$ cat src/rtl/serial_add_arbiter.sv
// Two-requester round-robin front end feeding one bit-serial adder.
// One operation takes WIDTH RUN cycles plus a DONE cycle that can overlap the next grant.
module serial_add_arbiter #(
  parameter int WIDTH = 6
) (
  input  logic             clk,
  input  logic             rstn,
  input  logic [1:0]       req,
  input  logic [WIDTH-1:0] a0,
  input  logic [WIDTH-1:0] b0,
  input  logic [WIDTH-1:0] a1,
  input  logic [WIDTH-1:0] b1,
  output logic [1:0]       gnt,
  output logic [1:0]       done,
  output logic [WIDTH-1:0] sum,
  output logic             cout,
  output logic             zero,
  output logic             neg,
  output logic             ovf,
  output logic             busy
);

  localparam int CW = $clog2(WIDTH);
  localparam logic [CW-1:0] LAST_BIT = CW'(WIDTH - 1);

  typedef enum logic [1:0] {IDLE, RUN, DONE} state_t;

  state_t           state;
  logic [CW-1:0]    cnt;
  logic [WIDTH-1:0] a_sh;
  logic [WIDTH-1:0] b_sh;
  logic [WIDTH-2:0] acc;
  logic             carry;
  logic             last;
  logic             id;

  logic             win;
  logic             s_bit;
  logic             c_next;
  logic             ovf_next;
  logic [WIDTH-1:0] sum_next;

  // NOTE: gnt is decoded combinationally; defaults first keep this block latch-free,
  // and gating with rstn keeps requests from being considered while in reset.
  always_comb begin
    gnt = 2'b00;
    if (rstn && state != RUN) begin
      unique case (req)
        2'b01:   gnt = 2'b01;
        2'b10:   gnt = 2'b10;
        2'b11:   gnt = last ? 2'b01 : 2'b10;
        default: gnt = 2'b00;
      endcase
    end
    win = gnt[1];
  end

  // Single full adder; on the last step a_sh[0]/b_sh[0] hold the operand MSBs.
  always_comb begin
    s_bit    = a_sh[0] ^ b_sh[0] ^ carry;
    c_next   = (a_sh[0] & b_sh[0]) | (a_sh[0] & carry) | (b_sh[0] & carry);
    sum_next = {s_bit, acc};
    ovf_next = (a_sh[0] == b_sh[0]) && (s_bit != a_sh[0]);
  end

  // NOTE: every register, datapath included, is reset so an aborted operation
  // leaves no stale carry or partial sum behind.
  always_ff @(posedge clk or negedge rstn) begin
    if (!rstn) begin
      state <= IDLE;
      cnt   <= '0;
      a_sh  <= '0;
      b_sh  <= '0;
      acc   <= '0;
      carry <= 1'b0;
      last  <= 1'b1;  // requester 1 "served last" gives requester 0 first priority
      id    <= 1'b0;
      done  <= 2'b00;
      busy  <= 1'b0;
      sum   <= '0;
      cout  <= 1'b0;
      zero  <= 1'b0;
      neg   <= 1'b0;
      ovf   <= 1'b0;
    end else begin
      done <= 2'b00;
      unique case (state)
        IDLE, DONE: begin
          if (|gnt) begin
            a_sh  <= win ? a1 : a0;
            b_sh  <= win ? b1 : b0;
            carry <= 1'b0;
            cnt   <= '0;
            id    <= win;
            last  <= win;
            state <= RUN;
            busy  <= 1'b1;
          end else begin
            state <= IDLE;
            busy  <= 1'b0;
          end
        end
        RUN: begin
          a_sh  <= a_sh >> 1;
          b_sh  <= b_sh >> 1;
          acc   <= sum_next[WIDTH-1:1];
          carry <= c_next;
          cnt   <= cnt + CW'(1);
          if (cnt == LAST_BIT) begin
            state <= DONE;
            busy  <= 1'b0;
            done  <= id ? 2'b10 : 2'b01;
            sum   <= sum_next;
            cout  <= c_next;
            zero  <= (sum_next == '0);
            ovf   <= ovf_next;
            neg   <= s_bit ^ ovf_next;
          end
        end
        default: state <= IDLE;
      endcase
    end
  end

endmodule

$ cat config.mk
export PLATFORM = ihp-sg13g2
export DESIGN_NAME = serial_add_arbiter
export DESIGN_NICKNAME = d
export VERILOG_FILES = /design/src/rtl/serial_add_arbiter.sv
export SDC_FILE = /design/constraint.sdc
export NUM_CORES = 1
export LEC_CHECK = 0
export ABC_AREA = 1
export CAP_MARGIN = 20
export CORE_ASPECT_RATIO = 1.2
export CORE_MARGIN = 35
export CORE_UTILIZATION = 61
export DETAILED_ROUTE_END_ITERATION = 8
export DONT_BUFFER_PORTS = 1
export PLACE_DENSITY_LB_ADDON = 0.15
export SLEW_MARGIN = 15
export SYNTH_ARGS = -nofsm -noshare
export SYNTH_HDL_FRONTEND = slang
export SYNTH_SLANG_ARGS = --single-unit
$ cat constraint.sdc
create_clock -name clk -period 1.2 [get_ports clk]
set_clock_uncertainty 0.2 [all_clocks]
set_input_delay 0.24 -clock clk [delete_from_list [all_inputs] [get_ports clk]]
set_output_delay 0.24 -clock clk [all_outputs]
set_load 0.05 [all_outputs]
# [Word-level counts from Yosys, hierarchy flattened]
# Cells that the tools add are included.
# Widths: inputs -> output; s select.
[totals] register_bits=38 in_bits=28 wordCells=68
[op_classes] n_reduce_logical=11 n_addsub=1 bitwise=8 n_eq_ne=11 n_mux=22
[ops] cell="$mux 6" count=4
[ops] cell="$pmux 6 s2" count=2
[ops] cell="$mux 2" count=6
[ops] cell="$reduce_and 2->1" count=4
[ops] cell="$eq 2x2->1 const B" count=3
[ops] cell="$logic_not 6->1" count=1
[ops] cell="$pmux 2 s3" count=1
[ops] cell="$pmux 3 s2" count=1
[ops] cell="$eq 2x1->1 const B" count=2
[ops] cell="$mux 1" count=4
[ops] cell="$ne 2x2->1 const B" count=2
[ops] cell="$pmux 1 s2" count=2
[ops] cell="$pmux 2 s2" count=1
[ops] cell="$reduce_or 2->1" count=2
[ops] cell="$add 3x1->3 const B" count=1
[ops] cell="$and 1x1->1" count=3
[ops] cell="$eq 3x3->1 const B" count=1
[ops] cell="$mux 3" count=1
[ops] cell="$xor 1x1->1" count=3
[ops] cell="$logic_and 1x1->1" count=2
[ops] cell="$logic_not 2->1" count=1
[ops] cell="$ne 2x1->1 const B" count=1
[ops] cell="$or 1x1->1" count=2
[ops] cell="$reduce_bool 2->1" count=1
[ops] cell="2 further kinds" count=2

# [Logic depth before layout (Yosys ltp)]
# Gate-level depths: netlist of the first run.
[depth] depth_word=6 mapped_depth=9

# [Worst setup path after synthesis of the first run]
# OpenSTA, ideal clock, no wires.
[synth_timing] path_kind="input port to output port" startpoint="input req[1]" endpoint="output gnt[1]" stages=5 path_slack_ps=24 arrival_ps=736 path_cell_list="inv_1 > a21oi_1 > nand2_2 > buf_8 > inv_1"
[synth_via] elab_chain_cells=3
[synth_lines] element="from (decl)" line_no="8" source="input logic [1:0] req,"
[synth_lines] element="$eq 2x2->1 / $eq 2x1->1 (equally long branches)" line_no="48" source="unique case (req)"
[synth_lines] element="$pmux 2 s3 *" line_no="48"
[synth_lines] element="$mux 2 *" line_no="47" source="if (rstn && state != RUN) begin"
[synth_lines] element="to (decl)" line_no="13" source="output logic [1:0] gnt,"
# Mark *: on every way between the ends. The rest lies on a longest branch, timed or not.

# [Worst setup path in the final report of the first run]
[layout_timing] startpoint="register state[0]" endpoint="output gnt[1]"
[layout_via] elab_chain_cells=3
[layout_lines] element="from (decl)" line_no="28" source="state_t state;"
[layout_lines] element="from (signal assigned)" line_no="70" source="state <= IDLE;"
[layout_lines] element="from (signal assigned)" line_no="96" source="state <= RUN;"
[layout_lines] element="from (signal assigned)" line_no="99" source="state <= IDLE;"
[layout_lines] element="$ne 2x1->1" line_no="47"
[layout_lines] element="$logic_and 1x1->1" line_no="47"
[layout_lines] element="$mux 2" line_no="47"
# No other way between the ends.

==> results of run 1 <==
==> sequential cells by signal (all words and copies together), names as in the netlist <==
| register | flops |
|---|---|
| ovf | 1 |
| state | 2 |
| b_sh | 6 |
| neg | 1 |
| acc | 5 |
| done | 2 |
| cout | 1 |
| carry | 1 |
| busy | 1 |
| last | 1 |
| cnt | 3 |
| a_sh | 6 |
| id | 1 |
| sum | 6 |
| zero | 1 |
==> metrics by stage <==
step / util, % / hold WS, ns / instance area, um^2 / std cells / setup TNS (ns)
final: 73.48 / -0.08573 / 4032 / 273 / -0.02010
after floorplan: - / 0.04138 / 3525 / 229 / 0
after global placement: 66.73 / 0.05559 / 3661 / 243 / 0
after global routing: 73.48 / -0.09306 / 4032 / 273 / -0.3750
after detailed placement: 66.73 / 0.06127 / 3661 / 243 / -0.007241
after CTS: 70.90 / -0.07357 / 3890 / 263 / -0.03421
==> final cells by class <==
cell class | instances | area, um^2 | area share [%]
Clock buffer | 9 | 130.6 | 3.240
Clock inverter | 2 | 10.89 | 0.2700
Inverter | 16 | 96.16 | 2.385
Multi-Input combinational cell | 163 | 1435 | 35.60
Sequential cell | 38 | 1865 | 46.26
Timing Repair Buffer | 45 | 493.5 | 12.24
==> worst max path at each step <==
| stage | to | slack [ns] |
|---|---|---|
| 2_1_floorplan | gnt[1] | 0.02 |
| 3_3_place_gp | b_sh[3] | 0.007 |
| 5_1_grt | gnt[1] | -0.08 |
| 3_5_place_dp | b_sh[1] | -0.006 |
| 4_1_cts | gnt[1] | -0.03 |
| 6_report | gnt[1] | -0.02 |
==> worst max-delay path: stages, from the launching register on <==
cell and delay, ns:
dfrbpq_2 0.21, inv_2 0.04, nor2_2 0.09, nor2b_2 0.05, nand2_2 0.04, inv_2 0.04, buf_8 0.09
==> kinds of logic after synthesis <==
logic type / count (synthesis)
AND/OR/NAND/NOR: 135
flip-flops: 38
buffers and inverters: 28
AO/OA/AOI/OAI: 24
multiplexers: 3
XOR/XNOR: 1
==> repair_timing <==
action / 4_1_cts / 5_1_grt
setup endpoints to repair: 4 / 27
pin swaps: 1 / 2
setup buffers: 9 / 10
resized for setup: 7 / 15
hold endpoints to repair: 38 / 38
gates cloned: 0 / 0
==> synthesized netlist by cell type, drive strengths merged, types with 2 or more instances <==
cell,count,area share (%)
buf,12,4.5
dfrbpq,38,53
inv,16,2.7
o21ai,6,1.5
mux2,3,1.5
nor2b,12,3.2
nand3,37,9.5
a21o,2,0.72
nand2,69,15
nor2,14,3.2
a21oi,16,4.3
==> routing by layer <==
layer	wire [um]	track usage, %	vias to the layer above	part of all wire (%)
Metal1	-	-	856	-
Metal2	3689	11.42	734	52
Metal3	3005	6.601	70	42
Metal4	453	0.1443	0	6.3
Metal5	0	0	-	0
==> report_power, final <==
part / switching, mW / internal (mW)
sequential: 0.530 / 2.52
combinational: 0.895 / 0.760
clock: 0.271 / 0.279
==> reports/metrics.cfg, run 1 <==
[routing]
drtIter0Drc=150
wl_per_cell_um=26.18
num_vias=1660
first_pass_iters=4
drtAntennaViolNets=0
drc=0
vias_per_cell=6.081
drt_wl_total_um=7147

[cts]
cts_root_buf=buf_4
cts.sinks=38
cts_tree=done
clk_pin_slew_worst_paths_ns=0.05
htreeDepth=3
cts_made_buffers=9
insertion_delay_ns=0.22
clockBufferDepth=2

[setup_path]
r2r_end=zero
critPathMaxFanout=4
rr_startpoint=state[1]
r2r_slack_ns=0
worstPathRequired_ns=0.76
end_kind=primary output
worstSetupPathType=reg2out
critPathLaunch=state[0]
worstSetupStartpointType=flip-flop
critPathArrivalTime_ns=0.78
r2r_cells=6

[grt]
grt_overflow=0
grt_max_degree=41
antenna_found_initial=0
track_usage_pct=4.415
grt_pass1_vias=1547
grt_pass1_wl_um=10500

[floorplan]
start_util_pct=64.25
die_area_um2=21370
die_h_um=153.3
die_x_um=139.4
tap_cells=0
core_um2=5487
rows=21
ios=43

[timing]
maxSlewViolCount=0
rsz0062_at_grt=yes
fmax_mhz=819.6
drv_fanout=0
min_period_ns=1.220
fin_crit_sh_pct=101.7
setup_viol=1
tightest_slew_ns=0.2835
final_hold_viol_count=38
fin_hold_ws_ns=-0.08573
setup_ws_ns=-0.02010
slew_headroom_pct=88.70

[synthesis]
synthMuxAreaShare_pct=1.544
synth_compound_area_share_pct=6.536
synth_comb_area_leader=simple AND/OR/NAND/NOR gates
yosys.area_share.simple_pct=31.55
synth_nets=257
ys_warn_count=1
ys_ff_latch=38
yosysUniqueCellTypes=22
syn_avg_cell_area_um2=15.39
synth_xor_area_share_pct=0.4117
synthesis.area_um2=3525
ys_seq_area_share_pct=52.80
netlist_instances=229
synthFlopType=dfrbpq_1

[outcome]
violations=negative hold slack, negative setup slack
status=finished with violations

[finish]
n_antenna_cell=0
n_fill_cell=252
final_cell_mix=nand2_1, nand3_1, dfrbpq_1
syn_to_final_growth_pct=14.36
drive_gt1_share_pct=18.32
layout.nets=301
final_common_cell=nand2_1

[placed_design]
portBuffers=0
gp_congestion=0.5349
pre_cts_ws_ns=-0.006147
hpwl_um=5454

[power]
peakVddDrop_mv=6.538
leakagePower_nw=116.9
p_total_mw=5.254
p_per_area_nw_per_um2=1303

[flow_run]
drv_cap=0

[worst_hold_path]
hold_class=in2async

Power figures use the tool's default switching activity.
==> inputs of run 2 (changes only) <==
--- a/config.mk
+++ b/config.mk
@@ -9,7 +9,7 @@
 export CAP_MARGIN = 20
 export CORE_ASPECT_RATIO = 1.2
 export CORE_MARGIN = 35
-export CORE_UTILIZATION = 61
+export CORE_UTILIZATION = 45
 export DETAILED_ROUTE_END_ITERATION = 8
 export DONT_BUFFER_PORTS = 1
 export PLACE_DENSITY_LB_ADDON = 0.15
==> run 2 against run 1 <==
Fmax rose by 0.10%. Sequential share of layout area down 0.33 points. Non-clock buffer count down 4. Worst hold slack improved by 0.0073 ns. The flow still finishes with violations (negative hold slack, negative setup slack). Total power about the same. Register-to-register slack improved by 0.02 ns. Via count decreased by 5.3%. Sequential power is essentially flat. Die area increased by 18%. Global-route usage down 0.62 points.
==> reports/metrics.cfg, run 2 (synthesis results as in run 1) <==
[outcome]
status=finished with violations
violations=negative hold slack, negative setup slack

[timing]
setup_viol=1  ; unchanged
drv_fanout=0  ; unchanged
fin_crit_sh_pct=101.6  ; -0.10 points
final_hold_viol_count=38  ; unchanged
min_period_ns=1.219  ; -0.001238 ns
slew_headroom_pct=90.14  ; +1.4 points
fmax_mhz=820.4  ; +0.10%
fin_hold_ws_ns=-0.07846  ; +0.007265 ns
tightest_slew_ns=0.2472  ; -0.03624 ns
maxSlewViolCount=0  ; unchanged
setup_ws_ns=-0.01886  ; +0.001238 ns
tns_ns=-0.01886  ; +0.001238 ns
rsz0062_at_grt=yes

[setup_path]
rr_startpoint=state[0]
r2r_slack_ns=0.02  ; +0.02 ns
r2r_cells=9  ; +3
worstPathRequired_ns=0.76  ; about the same
worstSetupStartpointType=flip-flop
end_kind=primary output
r2r_end=b_sh[4]
critPathArrivalTime_ns=0.78  ; about the same
worstSetupPathType=reg2out
critPathLaunch=state[0]
critPathMaxFanout=4  ; unchanged

[flow_run]
drv_cap=0  ; unchanged

[placed_design]
dp_cells=243  ; unchanged
portBuffers=0  ; unchanged
gp_congestion=0.5291  ; -1.1%
hpwl_um=5267  ; -3.4%

[cts]
insertion_delay_ns=0.22  ; about the same
cts_made_buffers=9  ; unchanged
cts_root_buf=buf_4
cts.sinks=38  ; unchanged
htreeDepth=3  ; unchanged
ctsHoldBuffers=2
clk_pin_slew_worst_paths_ns=0.04  ; about the same
clockBufferDepth=2  ; unchanged
cts_tree=done

[finish]
post_layout_nonfiller_instances=269  ; -1.5%
multi_input_area_um2=1444  ; +0.63%
syn_to_final_growth_pct=15.29
utilization_pct=55.56  ; -18 points
final_cell_mix=nand2_1, nand3_1, dfrbpq_1
drive_gt1_share_pct=20.82  ; +2.5 points
layout.nets=297  ; -1.3%
n_fill_cell=393  ; +56%
final_common_cell=nand2_1
n_antenna_cell=0  ; unchanged
regArea_um2=1867  ; about the same
largest_registers=a_sh (6), b_sh (6), sum (6)

[floorplan]
ios=43  ; unchanged
die_area_um2=25180  ; +18%
rows=24  ; +14%
tap_cells=0  ; unchanged
die_x_um=150.8  ; +8.2%
start_util_pct=48.19  ; -16 points
die_h_um=167.0  ; +8.9%
core_um2=7316  ; +33%

[grt]
grt_overflow=0  ; unchanged
grt_pass1_vias=1604  ; +3.7%
antenna_found_initial=0  ; unchanged
track_usage_pct=3.791  ; -0.62 points
grt_max_degree=41  ; unchanged
grt_pass1_wl_um=10560  ; +0.49%

[routing]
drt_wl_total_um=7121  ; -0.36%
dr_wl_metal4_um=150  ; -67%
drtAntennaViolNets=0  ; unchanged
highest_layer=Metal4
drc=0  ; unchanged
wl_metal3_um=3225  ; +7.3%
vias_per_cell=5.844  ; -3.9%
drtIter0Drc=128  ; -15%
first_pass_iters=4  ; unchanged
num_vias=1572  ; -5.3%
drt-metal2-wl_um=3744  ; +1.5%
wl_per_cell_um=26.47  ; +1.1%

[power]
p_per_area_nw_per_um2=1294  ; -0.73%
leakagePower_nw=230.7  ; +97%
peakVddDrop_mv=8.492  ; +30%

[worst_hold_path]
hold_class=in2async

-- run 2: changes by cell type in the layout (fill, tap and decap cells not counted), moves of 2 or more --
cell / before / now
dlygate4sd3_1: 0 / 2
nand2_1: 65 / 60
buf_1: 26 / 18
nand2_2: 4 / 9
buf_4: 12 / 14
-- run 2: routing by layer --
| metal | up-vias | track usage, % |
|---|---|---|
| Metal5 | - | 0 |
| Metal1 | 854 | - |
| Metal2 | 688 | 8.867 |
| Metal3 | 30 | 6.443 |
| Metal4 | 0 | 0.05196 |
-- run 2: worst max path at each step --
stage	to	cells after the start
5_1_grt	gnt[1]	6
3_5_place_dp	a_sh[2]	8
2_1_floorplan	gnt[1]	5
6_report	gnt[1]	6
4_1_cts	gnt[1]	6
3_3_place_gp	a_sh[3]	8
-- run 2: area by class of cell --
type | count | share of cell area (%)
Clock buffer | 9 | 3.214
Clock inverter | 2 | 0.2679
Inverter | 16 | 2.455
Multi-Input combinational cell | 163 | 35.54
Sequential cell | 38 | 45.94
Timing Repair Buffer | 41 | 12.59
-- run 2: critical path, stage by stage (launching register included) --
cell      delay [ns]
dfrbpq_2        0.22
inv_4           0.03
nor2_2          0.08
nor2b_2         0.06
nand2_2         0.04
inv_2           0.03
buf_8           0.08
-- run 2: power by group --
part	switching (mW)	internal, mW
Combinational	0.874	0.788
Clock	0.282	0.280
Sequential	0.513	2.52
-- run 2: through the flow --
| stage | power (mW) | cell area [um^2] | setup WS (ns) |
|---|---|---|---|
| 2_1_floorplan | 4.031 | 3525 | 0.02429 |
| 3_3_place_gp | 4.395 | 3651 | 0.01647 |
| 3_5_place_dp | 4.447 | 3651 | -0.01691 |
| 4_1_cts | 5.078 | 3890 | -0.02409 |
| 5_1_grt | 5.560 | 4064 | -0.06598 |
| 6_report | 5.258 | 4064 | -0.01886 |
-- run 2: timing repair --
item	4_1_cts	5_1_grt
endpoints found under the hold margin	39	38
cloned	0	0
pin swaps	2	5
setup buffers	7	7
endpoints found under the setup margin	6	29
resized for setup	7	23
==> inputs of run 3 (changes only) <==
--- a/config.mk
+++ b/config.mk
@@ -12,7 +12,7 @@
 export CORE_UTILIZATION = 45
 export DETAILED_ROUTE_END_ITERATION = 8
 export DONT_BUFFER_PORTS = 1
-export PLACE_DENSITY_LB_ADDON = 0.15
+export PLACE_DENSITY_LB_ADDON = 0.3
 export SLEW_MARGIN = 15
 export SYNTH_ARGS = -nofsm -noshare
 export SYNTH_HDL_FRONTEND = slang
==> run 3 against run 2 <==
The flow still finishes with violations (negative hold slack, negative setup slack). First-iteration DRC count shrank 50%. Cell count decreased by 2.2%. Global-route usage fell by 0.070 points. Routed wire length is 4.4% lower. Via count is 2.0% lower. Die area is the same. Worst setup slack worse by 0.019 ns. Critical path type unchanged. Largest cell class unchanged. Largest power group unchanged.
==> reports/metrics.cfg, run 3 (synthesis results as in run 1) <==
[routing]
drc=0  ; unchanged
vias_per_cell=5.856  ; +0.20%
first_pass_iters=4  ; unchanged
num_vias=1540  ; -2.0%
drt_wl_total_um=6809  ; -4.4%
drtAntennaViolNets=0  ; unchanged
wl_per_cell_um=25.89  ; -2.2%
drtIter0Drc=64  ; -50%

[timing]
setup_viol=1  ; unchanged
rsz0062_at_grt=yes
maxSlewViolCount=0  ; unchanged
fin_hold_ws_ns=-0.08446  ; -0.005996 ns
drv_fanout=0  ; unchanged
setup_ws_ns=-0.03777  ; -0.01891 ns
slew_headroom_pct=90.13  ; about the same
fmax_mhz=807.9  ; -1.5%
min_period_ns=1.238  ; +0.01891 ns
fin_crit_sh_pct=103.1  ; +1.6 points
final_hold_viol_count=38  ; unchanged
tightest_slew_ns=0.2476  ; +0.0003757 ns

[flow_run]
drv_cap=0  ; unchanged

[grt]
antenna_found_initial=0  ; unchanged
grt_overflow=0  ; unchanged
grt_max_degree=41  ; unchanged
grt_pass1_wl_um=10310  ; -2.3%
track_usage_pct=3.721  ; -0.070 points
grt_pass1_vias=1631  ; +1.7%

[setup_path]
critPathArrivalTime_ns=0.80  ; +0.02 ns
worstPathRequired_ns=0.76  ; about the same
end_kind=primary output
worstSetupPathType=reg2out
r2r_cells=10  ; +1
critPathMaxFanout=2  ; -2
worstSetupStartpointType=flip-flop

[power]
peakVddDrop_mv=12.68  ; +49%
leakagePower_nw=224.3  ; -2.8%
p_seq_share_pct=56.9  ; -0.8 points
cell_internal_pwr_mw=3.638  ; +1.4%
power_frac_comb_pct=32.5  ; +0.9 points
p_per_area_nw_per_um2=1305  ; +0.84%
p_sw_mw=1.668  ; about the same
p_total_mw=5.307  ; +0.93%
swShare_pct=31.44  ; -0.31 points
pwr-share-clk_pct=10.6  ; about the same

[floorplan]
ios=43  ; unchanged
die_x_um=150.8  ; unchanged
die_h_um=167.0  ; unchanged
start_util_pct=48.19  ; unchanged
tap_cells=0  ; unchanged
die_area_um2=25180  ; unchanged
rows=24  ; unchanged
core_um2=7316  ; unchanged

[finish]
final_cell_mix=nand2_1, nand3_1, dfrbpq_1
largest_registers=a_sh (6), b_sh (6), sum (6)
regArea_um2=1863  ; -0.19%
n_fill_cell=425  ; +8.1%
n_antenna_cell=0  ; unchanged
layout.nets=291  ; -2.0%
multi_input_area_um2=1444  ; unchanged
syn_to_final_growth_pct=15.39  ; about the same
final_common_cell=nand2_1
drive_gt1_share_pct=20.53  ; -0.29 points

[cts]
cts.sinks=38  ; unchanged
insertion_delay_ns=0.22  ; about the same
htreeDepth=3  ; unchanged
clk_pin_slew_worst_paths_ns=0.04  ; about the same
cts_made_buffers=9  ; unchanged
cts_tree=done
clockBufferDepth=2  ; unchanged
cts_root_buf=buf_4

[placed_design]
hpwl_um=5177  ; -1.7%
portBuffers=0  ; unchanged
gp_congestion=0.5133  ; -3.0%

[worst_hold_path]
hold_class=in2async

[outcome]
status=finished with violations
violations=negative hold slack, negative setup slack

## run 3: metrics by stage
stage                     worst slack [ns]  util [%]  instance area (um^2)  std cells  setup TNS (ns)
after floorplan                    0.02429         -                  3525        229               0
after detailed placement           0.02126     50.92                  3725        242               0
after CTS                         -0.03515     53.72                  3930        258         -0.1187
final                             -0.03777     55.61                  4068        263        -0.03777
after global placement             0.03862     50.92                  3725        242               0
after global routing              -0.09671     55.61                  4068        263         -0.7569
## run 3: area by class of cell
type / count / share of cell area (%)
clock buffer: 9 / 3.211
clock inverter: 2 / 0.2676
inverter: 16 / 2.364
multi-input combinational: 163 / 35.50
sequential: 38 / 45.81
timing repair buffer: 35 / 12.85
## run 3: final timing paths
path / start / end / slack [ns]
min reg2reg: id / done[0] / 0.06
max: state[1] / gnt[1] / -0.04
min in group clk: b1[5] / b_sh[5] / 0.02
min: rstn / sum[1] / -0.08
max reg2reg: state[1] / b_sh[0] / 0.01
max in group asynchronous: rstn / sum[4] / 0.85
## run 3: timing repair
action,CTS,global route
setup buffers,5,6
pin swaps,2,5
resized for setup,5,15
endpoints found under the setup margin,2,24
hold endpoints to repair,38,38
## run 3: routing by layer
metal,GRT usage [%],wire length [um],up-vias
Metal1,-,-,840
Metal2,8.763,3623,692
Metal3,6.315,3165,8
Metal4,0,20,0
Metal5,0,0,-
## run 3: power groups by stage
| stage | logic (mW) | clock network [mW] | registers, mW |
|---|---|---|---|
| floorplan | 1.07 | 0 | 2.96 |
| global placement | 1.47 | 0 | 3.05 |
| detailed placement | 1.50 | 0 | 3.06 |
| CTS | 1.57 | 0.575 | 3.04 |
| global route | 1.92 | 0.622 | 3.07 |
| finish | 1.72 | 0.561 | 3.02 |
## run 3: worst max-delay path: stages, from the launching register on
cell	delay, ns
dfrbpq_1	0.19
buf_1	0.08
nor2_2	0.04
nor2b_2	0.07
nand2_2	0.07
inv_2	0.04
buf_8	0.08
